===== src/rtl/clkgate_seq_if.sv =====
// clkgate_seq_if: request/ack and BUFGCE-enable bundle between requesters and the clock-gate sequencer.
interface clkgate_seq_if #(parameter int NREQ = 4);
    logic [NREQ-1:0] req;
    logic [NREQ-1:0] ack;
    logic            ce0;
    logic            ce1;
    logic            busy;
    logic [2:0]      state_o;
    modport master (output req, input ack, ce0, ce1, busy, state_o);
    modport slave  (input req, output ack, ce0, ce1, busy, state_o);
endinterface


===== src/rtl/clkgate_seq.sv =====
// clkgate_seq: ordered CE0/CE1 sequencer for a cascaded BUFGCE pair with settled-clock acks.
// Optional statistics outputs on_cnt/on_cyc are built when CLKGATE_STAT_EN is defined.
module clkgate_seq #(
    parameter int NREQ     = 4,
    parameter int STG_DLY  = 2,
    parameter int SETTLE   = 4,
    parameter int IDLE_CYC = 16
) (
    input  logic         clk,
    input  logic         rst_n,
    clkgate_seq_if.slave bus
`ifdef CLKGATE_STAT_EN
    ,
    output logic [15:0]  on_cnt,
    output logic [31:0]  on_cyc
`endif
);
    localparam int MX = (STG_DLY > SETTLE) ? ((STG_DLY > IDLE_CYC) ? STG_DLY : IDLE_CYC)
                                           : ((SETTLE > IDLE_CYC) ? SETTLE : IDLE_CYC);
    localparam int CW = $clog2(MX + 1);
    localparam logic [CW-1:0] LD_STG = CW'(STG_DLY - 1);
    localparam logic [CW-1:0] LD_SET = CW'(SETTLE - 1);
    localparam logic [CW-1:0] LD_IDL = CW'(IDLE_CYC - 1);

    typedef enum logic [2:0] {OFF = 3'd0, EN0 = 3'd1, EN1 = 3'd2, ON = 3'd3,
                              IDLE = 3'd4, DIS1 = 3'd5, DIS0 = 3'd6} state_t;

    state_t          state, state_n;
    logic [CW-1:0]   cnt, cnt_n;
    logic            anyreq;
    logic            ce0_n, ce1_n, busy_n;
    logic [NREQ-1:0] ack_n;

    assign anyreq      = |bus.req;
    assign bus.state_o = state;

    always_ff @(posedge clk or negedge rst_n) begin
        if (!rst_n) begin
            state    <= OFF;
            cnt      <= '0;
            bus.ce0  <= 1'b0;
            bus.ce1  <= 1'b0;
            bus.busy <= 1'b0;
            bus.ack  <= '0;
        end else begin
            state    <= state_n;
            cnt      <= cnt_n;
            bus.ce0  <= ce0_n;
            bus.ce1  <= ce1_n;
            bus.busy <= busy_n;
            bus.ack  <= ack_n;
        end
    end

    // A request pending as DIS0 completes goes straight to EN0, so ce0 is low for exactly one cycle.
    always_comb begin
        state_n = state;
        cnt_n   = cnt;
        case (state)
            OFF:     if (anyreq) begin state_n = EN0; cnt_n = LD_STG; end
            EN0:     if (cnt == '0) begin state_n = EN1; cnt_n = LD_SET; end else cnt_n = cnt - CW'(1);
            EN1:     if (cnt == '0) state_n = ON; else cnt_n = cnt - CW'(1);
            ON:      if (!anyreq) begin state_n = IDLE; cnt_n = LD_IDL; end
            IDLE:    if (anyreq) state_n = ON;
                     else if (cnt == '0) begin state_n = DIS1; cnt_n = LD_STG; end
                     else cnt_n = cnt - CW'(1);
            DIS1:    if (cnt == '0) state_n = DIS0; else cnt_n = cnt - CW'(1);
            DIS0:    if (anyreq) begin state_n = EN0; cnt_n = LD_STG; end else state_n = OFF;
            default: begin state_n = OFF; cnt_n = '0; end
        endcase
    end

    // Enables are decoded from the next state so every output leaves a flop.
    always_comb begin
        ce0_n  = !(state_n inside {OFF, DIS0});
        ce1_n  = state_n inside {EN1, ON, IDLE};
        busy_n = state_n != OFF;
        ack_n  = (state_n == ON) ? bus.req : '0;
    end

`ifdef CLKGATE_STAT_EN
    // Every entry into EN0 is a power-up of the gated clock.
    always_ff @(posedge clk or negedge rst_n) begin
        if (!rst_n) begin
            on_cnt <= '0;
            on_cyc <= '0;
        end else begin
            if (state_n == EN0 && state != EN0 && on_cnt != 16'hFFFF)
                on_cnt <= on_cnt + 16'd1;
            if (bus.ce1 && on_cyc != 32'hFFFF_FFFF)
                on_cyc <= on_cyc + 32'd1;
        end
    end
`endif
endmodule

===== src/flat_wrapper.sv =====
// flat-port wrapper written by rule: the top's interface ports become plain ports
module clkgate_seq_flat 
#(
    parameter int NREQ     = 4,
    parameter int STG_DLY  = 2,
    parameter int SETTLE   = 4,
    parameter int IDLE_CYC = 16
)
  (clk, rst_n, bus_req, bus_ack, bus_ce0, bus_ce1, bus_busy, bus_state_o);
  clkgate_seq_if #(.NREQ(NREQ)) bus_i ();
  input  logic clk;
  input  logic rst_n;
  input wire logic [$bits(bus_i.req)-1:0] bus_req;
  output wire logic [$bits(bus_i.ack)-1:0] bus_ack;
  output wire logic [$bits(bus_i.ce0)-1:0] bus_ce0;
  output wire logic [$bits(bus_i.ce1)-1:0] bus_ce1;
  output wire logic [$bits(bus_i.busy)-1:0] bus_busy;
  output wire logic [$bits(bus_i.state_o)-1:0] bus_state_o;
  assign bus_i.req = bus_req;
  assign bus_ack = bus_i.ack;
  assign bus_ce0 = bus_i.ce0;
  assign bus_ce1 = bus_i.ce1;
  assign bus_busy = bus_i.busy;
  assign bus_state_o = bus_i.state_o;
  clkgate_seq #(.NREQ(NREQ), .STG_DLY(STG_DLY), .SETTLE(SETTLE), .IDLE_CYC(IDLE_CYC)) u_core (.clk(clk), .rst_n(rst_n), .bus(bus_i));
endmodule

===== config.mk =====
export PLATFORM = ihp-sg13g2
export DESIGN_NAME = clkgate_seq_flat
export DESIGN_NICKNAME = d
export VERILOG_FILES = /design/src/rtl/clkgate_seq_if.sv /design/src/rtl/clkgate_seq.sv /design/src/flat_wrapper.sv
export SDC_FILE = /design/constraint.sdc
export NUM_CORES = 1
export LEC_CHECK = 0
export BUFFER_PORTS_ARGS = -buffer_cell sg13g2_buf_1
export CAP_MARGIN = 20
export CORE_UTILIZATION = 40
export CTS_CLUSTER_DIAMETER = 30
export CTS_CLUSTER_SIZE = 6
export DETAILED_ROUTE_END_ITERATION = 10
export MAX_ROUTING_LAYER = Metal4
export PLACE_DENSITY = 0.56
export SLEW_MARGIN = 20
export SYNTH_ARGS = -nofsm -noshare
export SYNTH_HDL_FRONTEND = slang
export SYNTH_SLANG_ARGS = --single-unit

===== constraint.sdc =====
create_clock -name clk -period 2.73 [get_ports clk]
set_input_delay 0.6825 -clock clk [delete_from_list [all_inputs] [get_ports clk]]
set_output_delay 0.6825 -clock clk [all_outputs]
set_load 0.005 [all_outputs]

* Word level (Yosys, flattened, before mapping) *
Cells that the tools add are included.

storage, ports and cells
  register bits = 15
  bits of input ports = 6
  word-level logic and storage cells = 49

cells by class
  add/subtract/negate cells = 1
  eq/ne operators = 14
  muxes and demuxes = 17
  reductions and logical operators = 11

operators with widths
  kind                                                                     number
  5-bit two-way mux                                                        6
  5-bit one-hot mux with 5 select lines                                    1
  3-bit two-way mux                                                        7
  3-bit one-hot mux with 7 select lines                                    1
  3-bit == test, second input constant                                     5
  3-bit by 2-bit == test with 1-bit output, second input constant          4
  3-bit zero test                                                          2
  2-bit inequality test, second input constant                             3
  3-bit nonzero test                                                       2
  5-bit zero test                                                          1
  5-bit by 1-bit subtractor with 5-bit output, second input constant       1
  4-bit two-way mux                                                        1
  4-bit AND reduction                                                      1
  2-bit OR reduction                                                       2
  4-bit OR reduction                                                       1
  3-bit by 1-bit == test with 1-bit output, second input constant          1
  2-bit by 1-bit inequality test with 1-bit output, second input constant  1
  2-bit nonzero test                                                       1
  1-bit zero test                                                          1
  1-bit two-way mux                                                        1

* Logic depth before layout (Yosys ltp) *
Gate-level depths: netlist of run 1.

  depth after elaboration = 7
  depth in mapped cells = 6

* Least setup slack after synthesis of run 1 *
OpenSTA, ideal clock, no wires.

  kind = in2reg
  start = input bus_req[2]
  end = register u_core.cnt[1]
  setup time = 131 ps
  arrival time = 1,328 ps
  path slack = 1,270 ps
  cell stages on the path = 5
  cell sequence = nor4_2 -> buf_8 -> a22oi_1 -> nand4_1 -> nand4_1

on the way
  word-level cells in the longest chain between the ends = 3
  elaborated cells between the ends (all ways) = 5
  those cells by class = 3 x eq/ne; 2 x reduce/logical

RTL lines
  element                                                                                              RTL line            RTL
  start: declaration                                                                                   flat_wrapper.sv:13  input wire logic [$bits(bus_i.req)-1:0] bus_req;
  4-bit OR reduction *                                                                                 clkgate_seq.sv:34   assign anyreq = |bus.req;
  2-bit inequality test (no line) or 2-bit by 1-bit inequality test with 1-bit output (tied branches)  n/a
  4-bit AND reduction (no line) *                                                                      n/a
  end signal: assignment                                                                               clkgate_seq.sv:47   cnt <= cnt_n;
  end: declaration                                                                                     clkgate_seq.sv:29   logic [CW-1:0] cnt, cnt_n;

Mark *: on every way between the ends. The rest lies on a longest branch, timed or not.
A chain may end at the register's enable or synchronous reset.

* Worst setup path in the final report of run 1 *
  start = input bus_req[2]
  end = register u_core.cnt[2]

The elaborated chain is that of the path after synthesis.

==> impl_metrics.ini, run 1 <==
[yosys]
avgSynthCellArea_um2 = 14.15
syn_inst = 133
yosys_warnings = 1
synth_top_area_cell = dfrbpq_1
synth_seq_cells = 15
syn_area_um2 = 1882
dominantRegCellSynth = dfrbpq_1
synth_nets = 139
ys_seq_area_share_pct = 39.06
yosys-top-cells-area = dfrbpq_1 (39%), a21oi_1 (7.7%), nor2_1 (5.8%)
synth_top_area_share_pct = 39.06
synth.distinct_cells = 29

[grt]
antenna_found_initial = 0
busiest_layer = Metal2
grt_use_metal3_pct = 8.316
grt_max_degree = 9
use_metal4_pct = 0
grt_pass1_vias = 1026
grt_first_pass_wirelength_mm = 6.170
grtUsagemetal2_pct = 13.07
gr-total-overflow = 0
gr-usage-all-layers_pct = 7.252

[timing]
fmax_ghz = 0.5984
setup_violations = 0
hold_viol = 0
rsz0062_at_grt = false
max_slew_margin_pct = 86.02
worstMarginPinSlew_ps = 350.6
drv_fanout = 0
clock_skew_ps = 9.016
final_max_slew_viol_count = 0
fin_tns_setup_ps = 0
fin_crit_sh_pct = 61.21
post-route-min-period_ps = 1671

[floorplan]
die_height_um = 103.6
dieWidth_um = 103.6
nWellTaps = 0
initial_core_util_pct = 42.96
coreArea_um2 = 4380
ios = 16
rows = 17
die_area_um2 = 10730

[power_and_ir_drop]
combPwrFrac_pct = 38.0
p_int_uw = 530.7
p_leak_uw = 0.1539
ir_worst_vdd_mv = 1.838
power_frac_clock_pct = 11.0
seq_power_share_pct = 51.0
p_sw_share_pct = 33.95
switchingPower_uw = 272.8
pwr_density_cell_nw_per_um2 = 401.9

[setup_path]
critPathArrivalTime_ps = 1740
r2r_start = u_core.bus.state_o[2]$_DFF_PN0_
critPathMostFrequentCell = buf_1
crit_fanout = 8
crit_required_ps = 2800
rrSetupSlack_ps = 1510
max_stage_delay_ps = 330
path_cells = buf_1, nor4_2, buf_1, nor2_1, a21oi_2, nand3_1, nand4_1
crit_path_start = bus_req[2]
crit_path_top_delay_cell = nor4_2
start_kind = input pin
path_class = input pin to register
crit_path_end_kind = register

[layout]
nFillCells = 285
post-route-cell-area_um2 = 1999
syn_to_final_growth_pct = 6.268
multiInputGateArea_um2 = 985.2
seq_area_um2 = 734.8
final_nets = 164
drive_gt1_share_pct = 7.643
diodes = 0

[status]
status = complete, no violations

[place]
portBuffers = 15
post-dp-hpwl_mm = 2.833
dpl_cell_area_um2 = 1949
place.gp.congestion = 0.5606

[route]
first_iter_violations = 57
firstDrtPassIters = 4
dr_total_vias = 1016
drcViolationCount = 0
routed_via_density = 6.471
wire_per_inst_um = 23.05
wirelength_mm = 3.619
drtAntennaViolNets = 0

[clock_tree]
cts.path.max_buffers = 2
numCtsBuffers = 5
cts_resized = 0
insertion_delay_ps = 190
clk_pin_slew_ps = 50
htree_levels = 2
cts_tree = built
cts_setup_buffers = 0
holdBufCountCts = 0
cts_num_sinks = 15
root_buffer = buf_2

[run]
max-cap-violations = 0

[min_path]
min_path_type = register to register
min_from = u_core.bus.state_o[0]$_DFF_PN0_
==> cell type report <==
class | instances | share of cell area [%]
multi-input cells | 103 | 49.27
flip-flops and latches | 15 | 36.75
repair buffers | 27 | 9.800
clock buffers | 5 | 2.269
inverters | 6 | 1.633
clock inverters | 1 | 0.2722
==> kinds of logic after synthesis <==
group	Yosys count	synth area share [%]
buffers and inverters	15	8.583
flip-flops	15	39.06
AO/OA/AOI/OAI	36	18.80
XOR/XNOR	1	0.7715
AND/OR/NAND/NOR	66	32.79
==> layer usage <==
| metal | vias to the layer above | routed length, µm |
|---|---|---|
| Metal5 | - | 0 |
| Metal2 | 465 | 1780 |
| Metal3 | 22 | 1727 |
| Metal1 | 529 | - |
| Metal4 | 0 | 111 |
==> state kept, by name, summed over array words and instances (netlist names) <==
signal              flops
u_core.cnt              5
u_core.bus.ack          4
u_core.bus.state_o      3
u_core.bus.busy         1
u_core.bus.ce0          1
u_core.bus.ce1          1
==> synthesized netlist by cell type, drive strengths merged, types with 4 or more instances <==
master and number:
buf 9, a21oi 18, dfrbpq 15, nor3 6
a22oi 4, nand2 11, nor2b 5, nand4 6
nor2 15, inv 6, o21ai 12, nand3 7
==> cells in the final DEF, fill, tap and decap left out <==
cell and count:
nand2_2 2, nand2b_1 3, nor3_1 5, a21o_1 1
a21oi_2 2, nand3b_1 2, nor4_2 1, a221oi_1 1
o21ai_1 12, nor2_1 15, xnor2_1 1, a22oi_1 4
or4_1 1, dfrbpq_1 15, nor2b_1 5, buf_2 5
nand3_1 7, a21oi_1 16, nor3_2 1, and2_1 3
or2_1 2, nand2_1 9, nand4_1 6, inv_1 7
buf_1 27, and3_1 1, or4_2 1, nor4_1 2
==> worst paths after layout <==
path,to,cells past startpoint
worst min register to register,u_core.bus.state_o[0]$_DFF_PN0_,1
worst max-delay path,u_core.cnt[2]$_DFFE_PN0P_,7
max in group asynchronous,u_core.bus.ack[3]$_DFF_PN0_,2
min in group asynchronous,u_core.cnt[1]$_DFFE_PN0P_,1
worst max register to register,u_core.bus.ack[2]$_DFF_PN0_,7
worst min-delay path,u_core.bus.state_o[0]$_DFF_PN0_,1
==> worst max-delay path, delay by kind of cell <==
kind | cells | cell delay (ps)
AO/OA/AOI/OAI | 1 | 120
AND/OR/NAND/NOR | 4 | 620
buffers and inverters | 2 | 320
==> through the flow <==
stage / setup slack (ps) / total power (µW) / std cells / utilization (%) / hold slack (ps)
4_1_cts: 1075 / 806.0 / 157 / 45.65 / 330.9
2_1_floorplan: 1270 / 644.9 / 133 / - / 303.6
6_report: 1059 / 803.6 / 157 / 45.65 / 330.0
3_3_place_gp: 912.6 / 719.5 / 151 / 44.49 / 307.0
3_5_place_dp: 877.3 / 716.9 / 151 / 44.49 / 315.5
5_1_grt: 952.9 / 869.2 / 157 / 45.65 / 364.1
==> power groups by stage <==
| stage | Sequential (µW) | Combinational [µW] | Clock [µW] |
|---|---|---|---|
| floorplan | 411 | 234 | 0 |
| global placement | 413 | 306 | 0 |
| detailed placement | 415 | 302 | 0 |
| CTS | 410 | 304 | 91.2 |
| global route | 416 | 351 | 102 |
| finish | 410 | 306 | 88.1 |
Note: power is estimated with default switching activity, not from simulation.
==> run 2, diff against run 1 <==
--- a/config.mk
+++ b/config.mk
@@ -12,7 +12,7 @@
 export CTS_CLUSTER_SIZE = 6
 export DETAILED_ROUTE_END_ITERATION = 10
 export MAX_ROUTING_LAYER = Metal4
-export PLACE_DENSITY = 0.56
+export PLACE_DENSITY = 0.59
 export SLEW_MARGIN = 20
 export SYNTH_ARGS = -nofsm -noshare
 export SYNTH_HDL_FRONTEND = slang
==> constraint.sdc (replaced) <==
create_clock -name clk -period 1.5 [get_ports clk]
set_input_delay 0.375 -clock clk [delete_from_list [all_inputs] [get_ports clk]]
set_output_delay 0.375 -clock clk [all_outputs]
set_load 0.005 [all_outputs]
==> impl_metrics.ini, run 2 (synthesis results as in run 1) <==
[status]
status = complete, no violations

[layout]
drive_gt1_share_pct = 8.750
diodes = 0
largest_register_ffs = 5
final_common_cell = buf_1
final_nets = 167
layout_common_cells = buf_1 (28), a21oi_1 (16), nor2_1 (15), dfrbpq_1 (15), o21ai_1 (12)
utilization_pct = 46.56
regMostFlops = u_core.cnt
syn_to_final_growth_pct = 8.390
nFillCells = 273

[power_and_ir_drop]
ir_worst_vdd_mv = 4.315
pwr_density_cell_nw_per_um2 = 726.6
combPwrFrac_pct = 38.0
p_leak_uw = 0.1541
power_frac_clock_pct = 10.8
p_sw_share_pct = 34.47
p_int_uw = 970.8
seq_power_share_pct = 51.2
switchingPower_uw = 510.8

[route]
wl_metal4_um = 159
drcViolationCount = 0
wirelength_mm = 3.732
routed_via_density = 6.525
metal3_length_mm = 1.708
dr_total_vias = 1044
wl_metal2_mm = 1.864
drtAntennaViolNets = 0
first_iter_violations = 149
firstDrtPassIters = 4
wire_per_inst_um = 23.33

[clock_tree]
cts_num_sinks = 15
root_buffer = buf_2
cts_tree = built
insertion_delay_ps = 190
cts_setup_buffers = 0
cts_resized = 0
cts.path.max_buffers = 2
numCtsBuffers = 5
htree_levels = 2
holdBufCountCts = 0
clk_pin_slew_ps = 60

[setup_path]
critPathArrivalTime_ps = 890
start_kind = register
reg2regPathDepth = 5
rrSetupSlack_ps = 360
crit_path_start = u_core.bus.state_o[2]$_DFF_PN0_
r2r-end = u_core.cnt[4]$_DFFE_PN0P_
path_class = register to output pin
r2r_start = u_core.cnt[0]$_DFFE_PN0P_
crit_fanout = 7
crit_required_ps = 1120
crit_end = bus_state_o[2]
crit_path_end_kind = output pin

[timing]
setup_violations = 0
clock_skew_ps = 13.71
hold_viol = 0
rsz0062_at_grt = false
fmax_ghz = 0.7928
max_slew_margin_pct = 88.78
fin_tns_setup_ps = 0
post-route-min-period_ps = 1261
fin_ws_ps = 238.7
fin_crit_sh_pct = 84.09
drv_fanout = 0
worstMarginPinSlew_ps = 281.3
final_max_slew_viol_count = 0

[grt]
gr-total-overflow = 0
grt_first_pass_wirelength_mm = 6.213
grt_max_degree = 9
gr-usage-all-layers_pct = 7.265
grt_pass1_vias = 1003
antenna_found_initial = 0

[floorplan]
ios = 16
initial_core_util_pct = 42.96
rows = 17
die_height_um = 103.6
die_area_um2 = 10730
nWellTaps = 0
dieWidth_um = 103.6
coreArea_um2 = 4380

[place]
portBuffers = 15
place.gp.congestion = 0.5568
dp_slack_ps = 196.1
post-dp-hpwl_mm = 2.905

[run]
max-cap-violations = 0

[min_path]
min_path_type = register to register
[run 2: changes by cell type in the layout (fill, tap and decap cells not counted), sizes merged]
cell,previous run,this run
buf,32,35
[run 2: layout make-up]
class                      count  area, µm²  share of cell area (%)
timing repair buffer          30      235.9                   11.57
clock inverter                 1      5.443                  0.2669
multi-input combinational    103      985.2                   48.31
sequential                    15      734.8                   36.03
inverter                       6      32.66                   1.601
clock buffer                   5      45.36                   2.224
[run 2: power groups by stage]
stage                     logic, µW  clock network, µW  registers, µW
final                           563                160            759
after global routing            640                183            766
after CTS                       561                166            757
after floorplan                 425                  0            749
after detailed placement        560                  0            763
after global placement          556                  0            765
[run 2: worst max-delay path: stages, from the launching register on]
cell and delay [ps]:
dfrbpq_1 260, buf_1 190, buf_1 150, buf_1 100
[run 2: metal layers]
metal   track usage [%]  part of all wire [%]
Metal3            8.080                    46
Metal2            13.43                    50
Metal4                0                   4.3
Metal5                -                     0
[run 2: worst min-delay path by stage]
stage | start | end | slack, ps | cells past startpoint
6_report | u_core.cnt[0]$_DFFE_PN0P_ | u_core.cnt[0]$_DFFE_PN0P_ | 370 | 2
5_1_grt | bus_req[1] | u_core.bus.ack[1]$_DFF_PN0_ | 360 | 2
4_1_cts | u_core.cnt[0]$_DFFE_PN0P_ | u_core.cnt[0]$_DFFE_PN0P_ | 360 | 2
3_5_place_dp | u_core.cnt[0]$_DFFE_PN0P_ | u_core.cnt[0]$_DFFE_PN0P_ | 340 | 2
3_3_place_gp | u_core.cnt[0]$_DFFE_PN0P_ | u_core.cnt[0]$_DFFE_PN0P_ | 340 | 2
2_1_floorplan | u_core.cnt[0]$_DFFE_PN0P_ | u_core.cnt[0]$_DFFE_PN0P_ | 300 | 2
[run 2: metrics by stage]
step | cells | total power [µW] | hold slack (ps) | instance area (µm²)
CTS | 160 | 1485 | 360.1 | 2039
global route | 160 | 1589 | 356.4 | 2039
detailed placement | 154 | 1323 | 345.0 | 1989
global placement | 154 | 1320 | 338.4 | 1989
finish | 160 | 1482 | 370.7 | 2039
floorplan | 133 | 1174 | 303.6 | 1882
==> run 3, diff against run 2 <==
==> constraint.sdc (replaced) <==
create_clock -name clk -period 1.1 [get_ports clk]
set_input_delay 0.275 -clock clk [delete_from_list [all_inputs] [get_ports clk]]
set_output_delay 0.275 -clock clk [all_outputs]
set_load 0.005 [all_outputs]
==> impl_metrics.ini, run 3 (synthesis results as in run 1) <==
[timing]
fin_ws_ps = 43.28
post-route-min-period_ps = 1057
worstMarginPinSlew_ps = 223.1
hold_viol = 0
drv_fanout = 0
clock_skew_ps = 16.92
max_slew_margin_pct = 91.10
fin_crit_sh_pct = 96.07
setup_violations = 0
fmax_ghz = 0.9463
rsz0062_at_grt = true
final_max_slew_viol_count = 0

[grt]
gr-usage-all-layers_pct = 7.388
grt_max_degree = 9
antenna_found_initial = 0
grt_first_pass_wirelength_mm = 6.163
grt_pass1_vias = 1062
gr-total-overflow = 0

[place]
dp_slack_ps = -104.0
place.gp.congestion = 0.5529
dpl_cell_area_um2 = 2087
placed_cells_incl_taps = 167
post-dp-hpwl_mm = 3.041
portBuffers = 15

[route]
first_iter_violations = 87
drcViolationCount = 0
wirelength_mm = 3.950
routed_via_density = 6.223
dr_total_vias = 1089
drtAntennaViolNets = 0
firstDrtPassIters = 4
wire_per_inst_um = 22.57

[clock_tree]
cts_tree = built
holdBufCountCts = 0
root_buffer = buf_2
htree_levels = 2
cts_num_sinks = 15
clk_pin_slew_ps = 60
insertion_delay_ps = 190
numCtsBuffers = 5
cts.path.max_buffers = 2

[power_and_ir_drop]
power_uw = 2107
ir_worst_vdd_mv = 6.574
p_leak_uw = 0.1478
pwr_density_cell_nw_per_um2 = 969.2

[layout]
final_nets = 182
nFillCells = 260
diodes = 0
regMostFlops = u_core.cnt
syn_to_final_growth_pct = 15.53
drive_gt1_share_pct = 11.43
post-route-cell-area_um2 = 2174
final_cells = 175
seq_area_um2 = 734.8
layout_common_cells = buf_1 (40), a21oi_1 (16), dfrbpq_1 (15), nor2_1 (13), o21ai_1 (12)
multiInputGateArea_um2 = 999.7
final_common_cell = buf_1
utilization_pct = 49.63
largest_register_ffs = 5

[floorplan]
die_height_um = 103.6
rows = 17
die_area_um2 = 10730
ios = 16
nWellTaps = 0
coreArea_um2 = 4380
initial_core_util_pct = 42.96
dieWidth_um = 103.6

[min_path]
min_path_type = input pin to register

[setup_path]
path_class = register to register
path_buf_inv = 1
critPathMostFrequentCell = nand4_1
crit_path_top_delay_cell = dfrbpq_1
crit_path_end_kind = register
critPathArrivalTime_ps = 1110
crit_fanout = 6
path_cells = or2_1, buf_1, nor2_2, a21oi_1, nand4_1, nand4_1
critPathTopFamily = simple AND/OR/NAND/NOR gates
crit_required_ps = 1150
start_kind = register
max_stage_delay_ps = 260

[status]
status = complete, no violations

[run]
max-cap-violations = 0
==> run 3: cell count changes in the layout (fill, tap and decap cells not counted) <==
cell / delta
nor2_2: +2
buf_4: +1
nor3_2: +1
nor2_1: -2
nor3_1: -1
buf_2: +2
buf_1: +12
==> run 3: cell type report <==
| cell class | count | area share (%) |
|---|---|---|
| Multi-Input combinational cell | 103 | 45.99 |
| Sequential cell | 15 | 33.81 |
| Timing Repair Buffer | 45 | 16.36 |
| Clock buffer | 5 | 2.087 |
| Inverter | 6 | 1.503 |
| Clock inverter | 1 | 0.2504 |
==> run 3: final timing paths <==
path / start / end / slack (ps) / depth (start not counted)
worst min-delay path: bus_req[1] / u_core.bus.ack[1]$_DFF_PN0_ / 270 / 2
worst max register to register: u_core.cnt[0]$_DFFE_PN0P_ / u_core.cnt[3]$_DFFE_PN0P_ / 40 / 6
min in group asynchronous: rst_n / u_core.bus.ack[2]$_DFF_PN0_ / 400 / 1
max in group asynchronous: rst_n / u_core.cnt[3]$_DFFE_PN0P_ / 470 / 2
worst max-delay path: u_core.cnt[0]$_DFFE_PN0P_ / u_core.cnt[3]$_DFFE_PN0P_ / 40 / 6
worst min register to register: u_core.cnt[0]$_DFFE_PN0P_ / u_core.cnt[0]$_DFFE_PN0P_ / 370 / 2
==> run 3: per-layer routing <==
layer	up-vias	track usage [%]	routed length, µm
Metal1	567	-	-
Metal2	480	13.57	1973
Metal3	42	8.283	1777
Metal4	0	0	199
Metal5	-	-	0
==> run 3: metrics by stage <==
stage	setup TNS, ps	hold slack, ps
4_1_cts	0	255.9
3_3_place_gp	-440.9	346.9
3_5_place_dp	-634.8	339.6
5_1_grt	-56.53	241.2
2_1_floorplan	0	303.6
6_report	0	271.0
==> run 3: power by group <==
part | internal [µW] | switching [µW] | total [µW]
Clock | 92.7 | 128 | 221
Sequential | 948 | 87.1 | 1040
Combinational | 340 | 510 | 850
==> run 3: timing repair <==
action,in CTS,in global routing
setup endpoints to repair,0,9
gates resized for setup,0,5
setup buffers,0,2
==> run 3: worst register-to-register path, delay by kind of cell, from the launching register on <==
family | cells | stage delay [ps]
AND/OR/NAND/NOR | 4 | 410
flip-flops | 1 | 260
buffers and inverters | 1 | 160
AO/OA/AOI/OAI | 1 | 90
